--- config.mk ---
export PLATFORM = asap7
export DESIGN_NAME = glitch_reset_monitor
export DESIGN_NICKNAME = d
export VERILOG_FILES = /design/src/rtl/glitch_reset_monitor.sv
export SDC_FILE = /design/constraint.sdc
export NUM_CORES = 1
export LEC_CHECK = 0
export BUFFER_PORTS_ARGS = -buffer_cell BUFx3_ASAP7_75t_R
export CAP_MARGIN = 20
export CORE_ASPECT_RATIO = 0.5
export CORE_MARGIN = 2.5
export CORE_UTILIZATION = 55
export CORNER = TC
export DETAILED_ROUTE_END_ITERATION = 8
export HOLD_SLACK_MARGIN = 5.0
export PLACE_DENSITY = 0.75
export SKIP_LAST_GASP = 1
export SYNTH_ARGS = -nofsm -noshare
export SYNTH_HDL_FRONTEND = slang
export SYNTH_SLANG_ARGS = --single-unit
--- constraint.sdc ---
# times in ps, capacitances in fF
create_clock -name clk_in -period 830 [get_ports clk_in]
set_input_delay 124.5 -clock clk_in [delete_from_list [all_inputs] [get_ports clk_in]]
set_output_delay 124.5 -clock clk_in [all_outputs]
set_load 1 [all_outputs]
--- src/rtl/glitch_reset_monitor.sv ---
// Watches the target's reset/boot pin, rejects runt pulses, measures valid pulse width
// and fires a one-cycle trigger when the target comes out of reset.
module glitch_reset_monitor #(
  parameter bit ACTIVE_LOW = 1'b1,
  parameter int MIN_WIDTH  = 4,
  parameter int WIDTH_W    = 16,
  parameter int TIMEOUT    = 1000000,
  parameter int TO_W       = 24
) (
  input  logic               clk_in,
  input  logic               rst_n,
  input  logic               en,
  input  logic               abort,
  input  logic               tgt_rst,
  output logic               ready,
  output logic               trig,
  output logic               done,
  output logic               timeout,
  output logic [WIDTH_W-1:0] width
);

  typedef enum logic [2:0] {
    IDLE        = 3'd0,
    WAIT_REL    = 3'd1,
    WAIT_ASSERT = 3'd2,
    IN_RESET    = 3'd3,
    FINISH      = 3'd4
  } state_t;

  // Pin level that means "target running"; the synchronizer resets to it.
  localparam logic              IDLE_LVL = ACTIVE_LOW;
  localparam logic [WIDTH_W-1:0] W_ONE   = WIDTH_W'(1);
  localparam logic [WIDTH_W-1:0] W_MAX   = {WIDTH_W{1'b1}};
  localparam logic [WIDTH_W-1:0] MIN_W   = WIDTH_W'(MIN_WIDTH);
  localparam logic [TO_W-1:0]    TO_ONE  = TO_W'(1);
  localparam logic [TO_W-1:0]    TO_LAST = TO_W'(TIMEOUT - 1);
  localparam bit                 TO_EN   = (TIMEOUT != 0);

  logic               sync1_r, sync2_r;
  logic               line_a_s;
  logic               to_expired_s;
  state_t             state_r, state_s;
  logic [TO_W-1:0]    to_cnt_r, to_cnt_s;
  logic [WIDTH_W-1:0] w_cnt_r, w_cnt_s;
  logic [WIDTH_W-1:0] width_r, width_s;
  logic               timeout_r, timeout_s;
  logic               trig_r, trig_s;
  logic               done_r, done_s;

  // Two-flop synchronizer for the asynchronous target reset pin
  always_ff @(posedge clk_in) begin
    if (!rst_n) begin
      sync1_r <= IDLE_LVL;
      sync2_r <= IDLE_LVL;
    end else begin
      sync1_r <= tgt_rst;
      sync2_r <= sync1_r;
    end
  end

  assign line_a_s     = ACTIVE_LOW ? ~sync2_r : sync2_r;
  assign to_expired_s = TO_EN && (to_cnt_r >= TO_LAST);

  // State, counters and registered outputs
  always_ff @(posedge clk_in) begin
    if (!rst_n) begin
      state_r   <= IDLE;
      to_cnt_r  <= {TO_W{1'b0}};
      w_cnt_r   <= {WIDTH_W{1'b0}};
      width_r   <= {WIDTH_W{1'b0}};
      timeout_r <= 1'b0;
      trig_r    <= 1'b0;
      done_r    <= 1'b0;
    end else begin
      state_r   <= state_s;
      to_cnt_r  <= to_cnt_s;
      w_cnt_r   <= w_cnt_s;
      width_r   <= width_s;
      timeout_r <= timeout_s;
      trig_r    <= trig_s;
      done_r    <= done_s;
    end
  end

  // Next-state and next-output decode; abort outranks release and timeout
  always_comb begin
    state_s   = state_r;
    to_cnt_s  = to_cnt_r;
    w_cnt_s   = w_cnt_r;
    width_s   = width_r;
    timeout_s = timeout_r;
    trig_s    = 1'b0;
    done_s    = 1'b0;
    case (state_r)
      IDLE: begin
        if (en) begin
          state_s   = WAIT_REL;
          timeout_s = 1'b0;
          width_s   = {WIDTH_W{1'b0}};
          to_cnt_s  = {TO_W{1'b0}};
          w_cnt_s   = {WIDTH_W{1'b0}};
        end else begin
          state_s = IDLE;
        end
      end
      WAIT_REL: begin
        if (abort) begin
          state_s = IDLE;
        end else if (!line_a_s) begin
          state_s  = WAIT_ASSERT;
          to_cnt_s = to_cnt_r + TO_ONE;
        end else if (to_expired_s) begin
          state_s   = FINISH;
          timeout_s = 1'b1;
          done_s    = 1'b1;
        end else begin
          to_cnt_s = to_cnt_r + TO_ONE;
        end
      end
      WAIT_ASSERT: begin
        if (abort) begin
          state_s = IDLE;
        end else if (line_a_s) begin
          state_s  = IN_RESET;
          w_cnt_s  = W_ONE;
          to_cnt_s = to_cnt_r + TO_ONE;
        end else if (to_expired_s) begin
          state_s   = FINISH;
          timeout_s = 1'b1;
          done_s    = 1'b1;
        end else begin
          to_cnt_s = to_cnt_r + TO_ONE;
        end
      end
      IN_RESET: begin
        if (abort) begin
          state_s = IDLE;
        end else if (line_a_s) begin
          if (w_cnt_r != W_MAX) begin
            w_cnt_s = w_cnt_r + W_ONE;
          end else begin
            w_cnt_s = w_cnt_r;
          end
        end else if (w_cnt_r < MIN_W) begin
          state_s = WAIT_ASSERT;
          w_cnt_s = {WIDTH_W{1'b0}};
        end else begin
          state_s = FINISH;
          width_s = w_cnt_r;
          trig_s  = 1'b1;
          done_s  = 1'b1;
        end
      end
      FINISH: begin
        state_s = IDLE;
      end
      default: begin
        state_s = IDLE;
      end
    endcase
  end

  assign ready   = (state_r == IDLE);
  assign trig    = trig_r;
  assign done    = done_r;
  assign timeout = timeout_r;
  assign width   = width_r;

endmodule

# ---- Word-level counts from Yosys, hierarchy flattened
# Index checks and enable logic that the tools add are counted.
dict set report word_totals {
  elab_cells 83
  in_bits 5
  ff_bits 64
}
dict set report classes {
  add_sub_neg 2
  n_mux 45
  n_reduce_logical 9
  magnitude_cmp 2
  eq_ne 16
}
# operator count
set ops {}
lappend ops {{$mux W16} 10}
lappend ops {{$mux W24} 6}
lappend ops {{$pmux W24 S3} 1}
lappend ops {{$pmux W16 S3} 1}
lappend ops {{$pmux W16 S2} 1}
lappend ops {{$add A24 B1 Y24 const B} 1}
lappend ops {{$ge A24 B20 Y1 const B} 1}
lappend ops {{$mux W3} 8}
lappend ops {{$ne A2 B2 Y1 const B} 9}
lappend ops {{$add A16 B1 Y16 const B} 1}
lappend ops {{$lt A16 B3 Y1 const B} 1}
lappend ops {{$ne A16 B16 Y1 const B} 1}
lappend ops {{$mux W1} 15}
lappend ops {{$pmux W3 S4} 1}
lappend ops {{$ne A3 B3 Y1 const B} 3}
lappend ops {{$reduce_and A7 Y1} 1}
lappend ops {{$eq A3 B2 Y1 const B} 2}
lappend ops {{$pmux W1 S3} 2}
lappend ops {{$reduce_and A6 Y1} 1}
lappend ops {{$reduce_bool A3 Y1} 2}
lappend ops {{$reduce_and A5 Y1} 1}
lappend ops {{$reduce_and A4 Y1} 1}
lappend ops {{$eq A3 B1 Y1 const B} 1}
lappend ops {{$logic_not A3 Y1} 1}
lappend ops {{2 further kinds} 2}

# ---- Logic depth before layout (Yosys ltp)
# Gate-level depths: netlist of run 1.
dict set report logic_depth {
  word_depth 5
  mapped_depth 9
  mapped_depth_nobuf 6
}

# ---- Worst setup path before layout of run 1
# OpenSTA, ideal clock, no wires.
dict set report synth_path {
  kind {input-to-reg}
  start {input port abort}
  end {register width_r[12] (netlist: width[12])}
  required_time_ps 812.6
  slack_ps 503.3
  n_path_buf 2
  path_stages 7
  arrival_time_ps 309.3
  cell_sequence {OR4x1 > OA21x2 > OR2x2 > BUFx3 > BUFx3 > OAI22x1 > AND2x2}
}
dict set report synth_between {
  elab_chain_cells 2
}
# element line_no
set synth_lines {}
lappend synth_lines {{start: declaration} 13} ;# input logic abort,
lappend synth_lines {{$ne A2 B2 Y1 (no line)} n/a}
lappend synth_lines {{$reduce_and A5 Y1 (no line)} n/a}
lappend synth_lines {{end signal: assignment} 70} ;# width_r <= {WIDTH_W{1'b0}};
lappend synth_lines {{end signal: assignment} 78} ;# width_r <= width_s;
lappend synth_lines {{end: declaration} 45} ;# logic [WIDTH_W-1:0] width_r, width_s;
# Every way passes these cells.
# A chain may end at the register's enable or synchronous reset.

# ---- Final worst setup path of run 1
dict set report layout_path {
  start {register state_r[1]}
  end {register to_cnt_r[5]}
}
dict set report layout_between {
  elab_chain_cells 3
  elab_cells_between_ends 9
  cone_classes {eq/ne (5); mux (1); reduce/logical (3)}
}
# element line_no
set layout_lines {}
lappend layout_lines {{start: declaration} 42} ;# state_t state_r, state_s;
lappend layout_lines {{start signal: assignment} 75} ;# state_r <= state_s;
lappend layout_lines {{$eq A3 B1 Y1, or another cell as far along} 94} ;# case (state_r)
lappend layout_lines {{$ne A2 B2 Y1 (no line) / $reduce_bool A3 Y1 (equally long branches)} n/a}
lappend layout_lines {{$reduce_and A4 Y1 (no line)} n/a}
lappend layout_lines {{end signal: assignment} 68} ;# to_cnt_r <= {TO_W{1'b0}};
lappend layout_lines {{end signal: assignment} 76} ;# to_cnt_r <= to_cnt_s;
lappend layout_lines {{end: declaration} 43} ;# logic [TO_W-1:0] to_cnt_r, to_cnt_s;
# Parallel ways exist; a longest one is shown, timed or not.

==> results of run 1 <==
## per-layer routing
metal / GRT usage / wire [um]
M3: 0.0983 / 474
M5: 0.0106 / 20
M6: 0 / 0
M2: 0.132 / 452
M7: 0 / 0
M4: 0.0191 / 81
## cell type report
cell class,instances,share of cell area
multi-input cells,299,0.531
flip-flops and latches,64,0.322
inverters,70,0.0528
repair buffers,24,0.0362
clock buffers,11,0.0254
well taps,50,0.0252
clock inverters,5,0.00755
## power groups by stage
stage	Sequential, mW	Clock, mW	Combinational [mW]
after detailed placement	0.0963	0	0.0157
after CTS	0.0923	0.0744	0.0158
after floorplan	0.0954	0	0.0158
final	0.0923	0.0737	0.0158
after global routing	0.0924	0.0772	0.0165
after global placement	0.0963	0	0.0157
## worst max-delay path: cells and delay by family, from the launching register on
kind            cells  cell delay (ps)
compound gates      3              133
simple gates        2               96
flops               1               91
buf+inv             1               44
## logic make-up after synthesis
| logic type | after synthesis |
|---|---|
| AO/OA/AOI/OAI | 116 |
| XOR/XNOR | 1 |
| buffers and inverters | 97 |
| flip-flops | 64 |
| AND/OR/NAND/NOR | 182 |
## layout by cell type, fill, tap and decap left out, types with 5 or more instances in the layout
cell type  synthesis  final
AND2x2            38     38
AND3x1            21     21
AND4x1            20     20
AND5x1            13     13
AO21x1            25     25
AO32x1            16     16
AOI21x1            5      5
BUFx3              7     24
BUFx4              0      9
DFFHQNx1          64     64
INVx1             70     70
NAND2x1            7      7
NOR2x1            14     14
NOR3x1             6      6
OA211x2           15     15
OA21x2            27     27
OAI22x1           16     16
OR2x2             16     16
OR3x1             25     25
OR4x1             12     12
## registers in the layout, indices dropped and copies added (netlist names)
name	count
state_r	3
w_cnt_r	16
width	16
sync2_r	1
trig	1
to_cnt_r	24
done	1
sync1_r	1
timeout	1
## stage by stage
step	instances	hold WS [ps]	power (mW)	worst slack, ps	instance area (sq um)
after detailed placement	507	46.8	0.112	456	56.0
after CTS	523	46.8	0.182	460	58.0
after global routing	523	47.9	0.186	447	58.0
final	523	46.6	0.182	457	58.0
after global placement	507	46.5	0.112	458	56.0
after floorplan	460	45.7	0.111	503	54.7
## worst max path at each step
stage,endpoint,startpoint,slack (ps),cells after the start
floorplan,width[12],abort,503,7
global placement,to_cnt_r[13],abort,458,6
detailed placement,to_cnt_r[13],en,456,7
CTS,to_cnt_r[5],state_r[1],460,6
global route,to_cnt_r[13],state_r[1],447,6
finish,to_cnt_r[5],state_r[1],457,6
==> flow_summary.yaml, run 1 <==
floorplanning:
  io_pins: 25
  rows: 25
  coreArea_sq_um: 94.8
  die-area_sq_um: 230
  start_util: 0.577
  dieHeight_um: 12.1
  die_w_um: 19.1
sta:
  setup_tns_ps: 0
  finClkSkew_ps: 4.51
  rsz0062_at_grt: "no"
  setup_viol: 0
  max_clock_freq_ghz: 2.68
  fin_crit_ps: 373
  worst_pin_slew_ps: 165
  finalHoldViolCount: 0
  slew_viol_final: 0
  relSlewSlack: 0.483
  fin_crit_sh: 0.449
clock_network:
  cts_root_buf: "BUFx4"
  cts.path.max_buffers: 2
  clkLatencyLatePin_ps: 64
  clkTransAtPathRegs_ps: 25
  cts.sink_count: 64
  cts_buffers: 9
  htree_levels: 3
  postCtsSetupBuffers: 0
  cts_tree: "built"
  post_cts_resized: 0
  cts_hold_buf: 0
global_route:
  overflow: 0
  grt_first_pass_wirelength_mm: 1.69
  gr-usage-all-layers: 0.0537
  grt_max_degree: 75
  grt_pass1_vias: 3638
detailed_routing:
  wl_per_cell_um: 1.97
  firstDrtPassIters: 4
  viasPerCell: 7.83
  wl_mm: 1.03
  drc: 0
  drtIter0Drc: 91
  ant_nets: 0
  via_count: 4097
critical_path:
  worstPathCellList: "INVx1, OR3x1, AO21x1, OR3x1, OA22x2, OA211x2"
  crit_fanout: 18
  r2r_cells: 6
  critPathCaptureType: "flip-flop"
  max_stage_delay_ps: 91
  startpoint_type: "flip-flop"
  reg2reg_slack_ps: 457
  worstReg2RegEnd: "to_cnt_r[5]"
  cp.arrival_ps: 431
  r2r-start: "state_r[1]"
  timing.critical_path.mode_cell: "OR3x1"
  critical_path_required_ps: 888
  crit_slowest_cell: "DFFHQNx1"
  crit_type: "reg2reg"
worst_hold_path:
  hold_path_class: "reg2reg"
  hold_path_startpoint: "sync1_r"
  min_to: "sync2_r"
  min_path_cells: 1
final_layout:
  regArea_sq_um: 18.7
  area_delta_synth_final_pct: 5.94
  final_nets: 473
  final_core_util: 0.612
  multi_input_area_sq_um: 30.8
  antenna-diode-count: 0
  layout-drive-gt1-share: 0.311
  nFillCells: 525
power_and_ir_drop:
  irDropWorstVdd_v: 0.000919
  powerDensity_mw_per_mm2: 3140
  switching_share: 0.264
  clkPwrFrac: 0.406
  power_frac_seq: 0.508
  p_sw_mw: 0.0480
  p_leak_nw: 55.5
  p_int_mw: 0.134
  combPwrFrac: 0.087
yosys:
  synthXorXnorAreaFrac: 0.00293
  synth_adder_area_share: 0
  synthSimpleGateAreaFrac: 0.319
  syn_area_sq_um: 54.7
  synth_area_leaders: "DFFHQNx1, AND2x2, INVx1"
  synth_top_cell_by_area: "DFFHQNx1"
  synth_comb_area_leader: "simple AND/OR/NAND/NOR gates"
  ys_seq_area_frac: 0.341
  yosys_warnings: 1
  synth.most_common_cell: "INVx1"
  synth_commonest_cells: "INVx1, DFFHQNx1, AND2x2"
  synth_ff_type: "DFFHQNx1"
  synth-compound-area-share: 0.241
  syn_inst: 460
  synth_seq_cells: 64
  avgSynthCellArea_sq_um: 0.119
  synthArstFlopShare: 0
  synth_top_area_frac: 0.341
  synth_cell_types: 34
  synth.net_count: 465
placement:
  numPortBuffers: 24
  gp_congestion: 0.527
  hpwl_um: 711
run_status:
  status: "completed"
run:
  maxCapViolations: 0
(Power assumes the default switching activity.)
==> run 2, diff against run 1 <==
==> constraint.sdc (replaced) <==
# times in ps, capacitances in fF
create_clock -name clk_in -period 374 [get_ports clk_in]
set_input_delay 56.1 -clock clk_in [delete_from_list [all_inputs] [get_ports clk_in]]
set_output_delay 56.1 -clock clk_in [all_outputs]
set_load 1 [all_outputs]
==> run 2 against run 1 <==
Compared with the run above: routed wire length up 5.1%; power rose to 2.5 times the previous value; hold slack worse by 34 ps; highest routed layer unchanged; cell count up 4.6%; non-clock buffer count up 24; clock power rose to 3.0 times the previous value; combinational power rose to 2.6 times the previous value; critical path type unchanged; critical endpoint is now to_cnt_r[23]; global-route usage up 0.22 points; register-to-register slack worse by 420 ps; flip-flop and latch count unchanged; sequential share of layout area down 1.6 points; utilization up 3.1 points.
==> flow_summary.yaml, run 2 (synthesis results as in run 1) <==
detailed_routing:
  wl_m3_um: 500
  wl_mm: 1.08
  firstDrtPassIters: 4
  wl_m4_um: 91
  ant_nets: 0
  wl_per_cell_um: 1.98
  drc: 0
  drtIter0Drc: 106
  via_count: 4284
  wl_m2_um: 473
  viasPerCell: 7.83
floorplanning:
  coreArea_sq_um: 94.8
  rows: 25
  die_w_um: 19.1
  die-area_sq_um: 230
  dieHeight_um: 12.1
  io_pins: 25
  start_util: 0.577
clock_network:
  cts.path.max_buffers: 2
  clkLatencyLatePin_ps: 63
  clkTransAtPathRegs_ps: 21
  postCtsSetupBuffers: 0
  cts_tree: "built"
  cts_root_buf: "BUFx4"
  htree_levels: 3
  cts_hold_buf: 0
  post_cts_resized: 0
  cts_buffers: 9
  cts.sink_count: 64
sta:
  finClkSkew_ps: 3.91
  max_clock_freq_ghz: 2.93
  finalHoldViolCount: 0
  slew_viol_final: 0
  setup_viol: 0
  fin_crit_ps: 341
  setup_tns_ps: 0
  fin_crit_sh: 0.911
  rsz0062_at_grt: "no"
  relSlewSlack: 0.660
  worst_pin_slew_ps: 109
final_layout:
  antenna-diode-count: 0
  final_core_util: 0.643
  layout_common_cells: "INVx1, DFFHQNx1, BUFx3, AND2x2, OA21x2"
  regMostFlops: "to_cnt_r"
  layout_commonest_cell: "INVx1"
  final_nets: 497
  nFillCells: 530
  area_delta_synth_final_pct: 11.4
  layout-drive-gt1-share: 0.344
  largest_register_ffs: 24
placement:
  numPortBuffers: 24
  hpwl_um: 762
  gp_congestion: 0.546
global_route:
  gr-usage-all-layers: 0.0559
  grt_use_m4: 0.0182
  busiest_layer: "M2"
  grt_pass1_vias: 3636
  grtUsagem3: 0.100
  grt_first_pass_wirelength_mm: 1.73
  overflow: 0
  grt_max_degree: 62
  grtUsagem2: 0.140
power_and_ir_drop:
  irDropWorstVdd_v: 0.00311
  powerDensity_mw_per_mm2: 7580
  p_leak_nw: 61.2
critical_path:
  critical_path_required_ps: 434
  cp.arrival_ps: 400
  critPathCaptureType: "flip-flop"
  crit_type: "reg2reg"
  crit_fanout: 9
  startpoint_type: "flip-flop"
run_status:
  status: "completed"
worst_hold_path:
  hold_path_class: "in2reg"
run:
  maxCapViolations: 0
==> run 2: layout make-up <==
cell class                      count  area [sq um]  area share
Clock buffer                       15          2.58      0.0424
Clock inverter                      1        0.0729     0.00120
Inverter                           70          3.06      0.0503
Multi-Input combinational cell    299          30.8       0.505
Sequential cell                    64          18.7       0.306
Tap cell                           50          1.46      0.0239
Timing Repair Buffer               48          4.32      0.0708
==> run 2: report_power, final <==
| group | internal, mW | switching, mW |
|---|---|---|
| logic | 0.0164 | 0.0243 |
| clock network | 0.140 | 0.0776 |
| registers | 0.203 | 0.00107 |
| total | 0.359 | 0.103 |
==> run 2: routing by layer <==
metal	part of all wire	vias to the layer above
M3	0.46	257
M4	0.084	22
M7	0	-
M2	0.44	2289
M6	0	0
M1	-	1716
M5	0.015	0
==> run 2: critical path, stage by stage (launching register included) <==
cell and delay, ps:
DFFHQNx1 68, OR3x1 44, OR5x1 76, OR4x2 64, OR3x1 33, AND4x1 18
OR3x2 33
==> run 2: final timing paths <==
kind,start,endpoint,slack [ps],cells after the start
max,to_cnt_r[3],to_cnt_r[23],33,6
min,tgt_rst,sync1_r,13,2
max reg2reg,to_cnt_r[3],to_cnt_r[23],33,6
min reg2reg,sync1_r,sync2_r,43,1
==> run 2: per-stage QoR <==
stage	setup slack (ps)	cell area, sq um	cells	hold WS, ps	total power, mW
floorplan	55.0	54.7	460	45.7	0.247
global placement	43.3	58.1	530	45.8	0.252
detailed placement	39.0	58.1	530	46.3	0.252
CTS	35.8	60.8	546	11.3	0.462
global route	27.9	60.9	547	10.3	0.471
finish	33.2	60.9	547	13.0	0.462
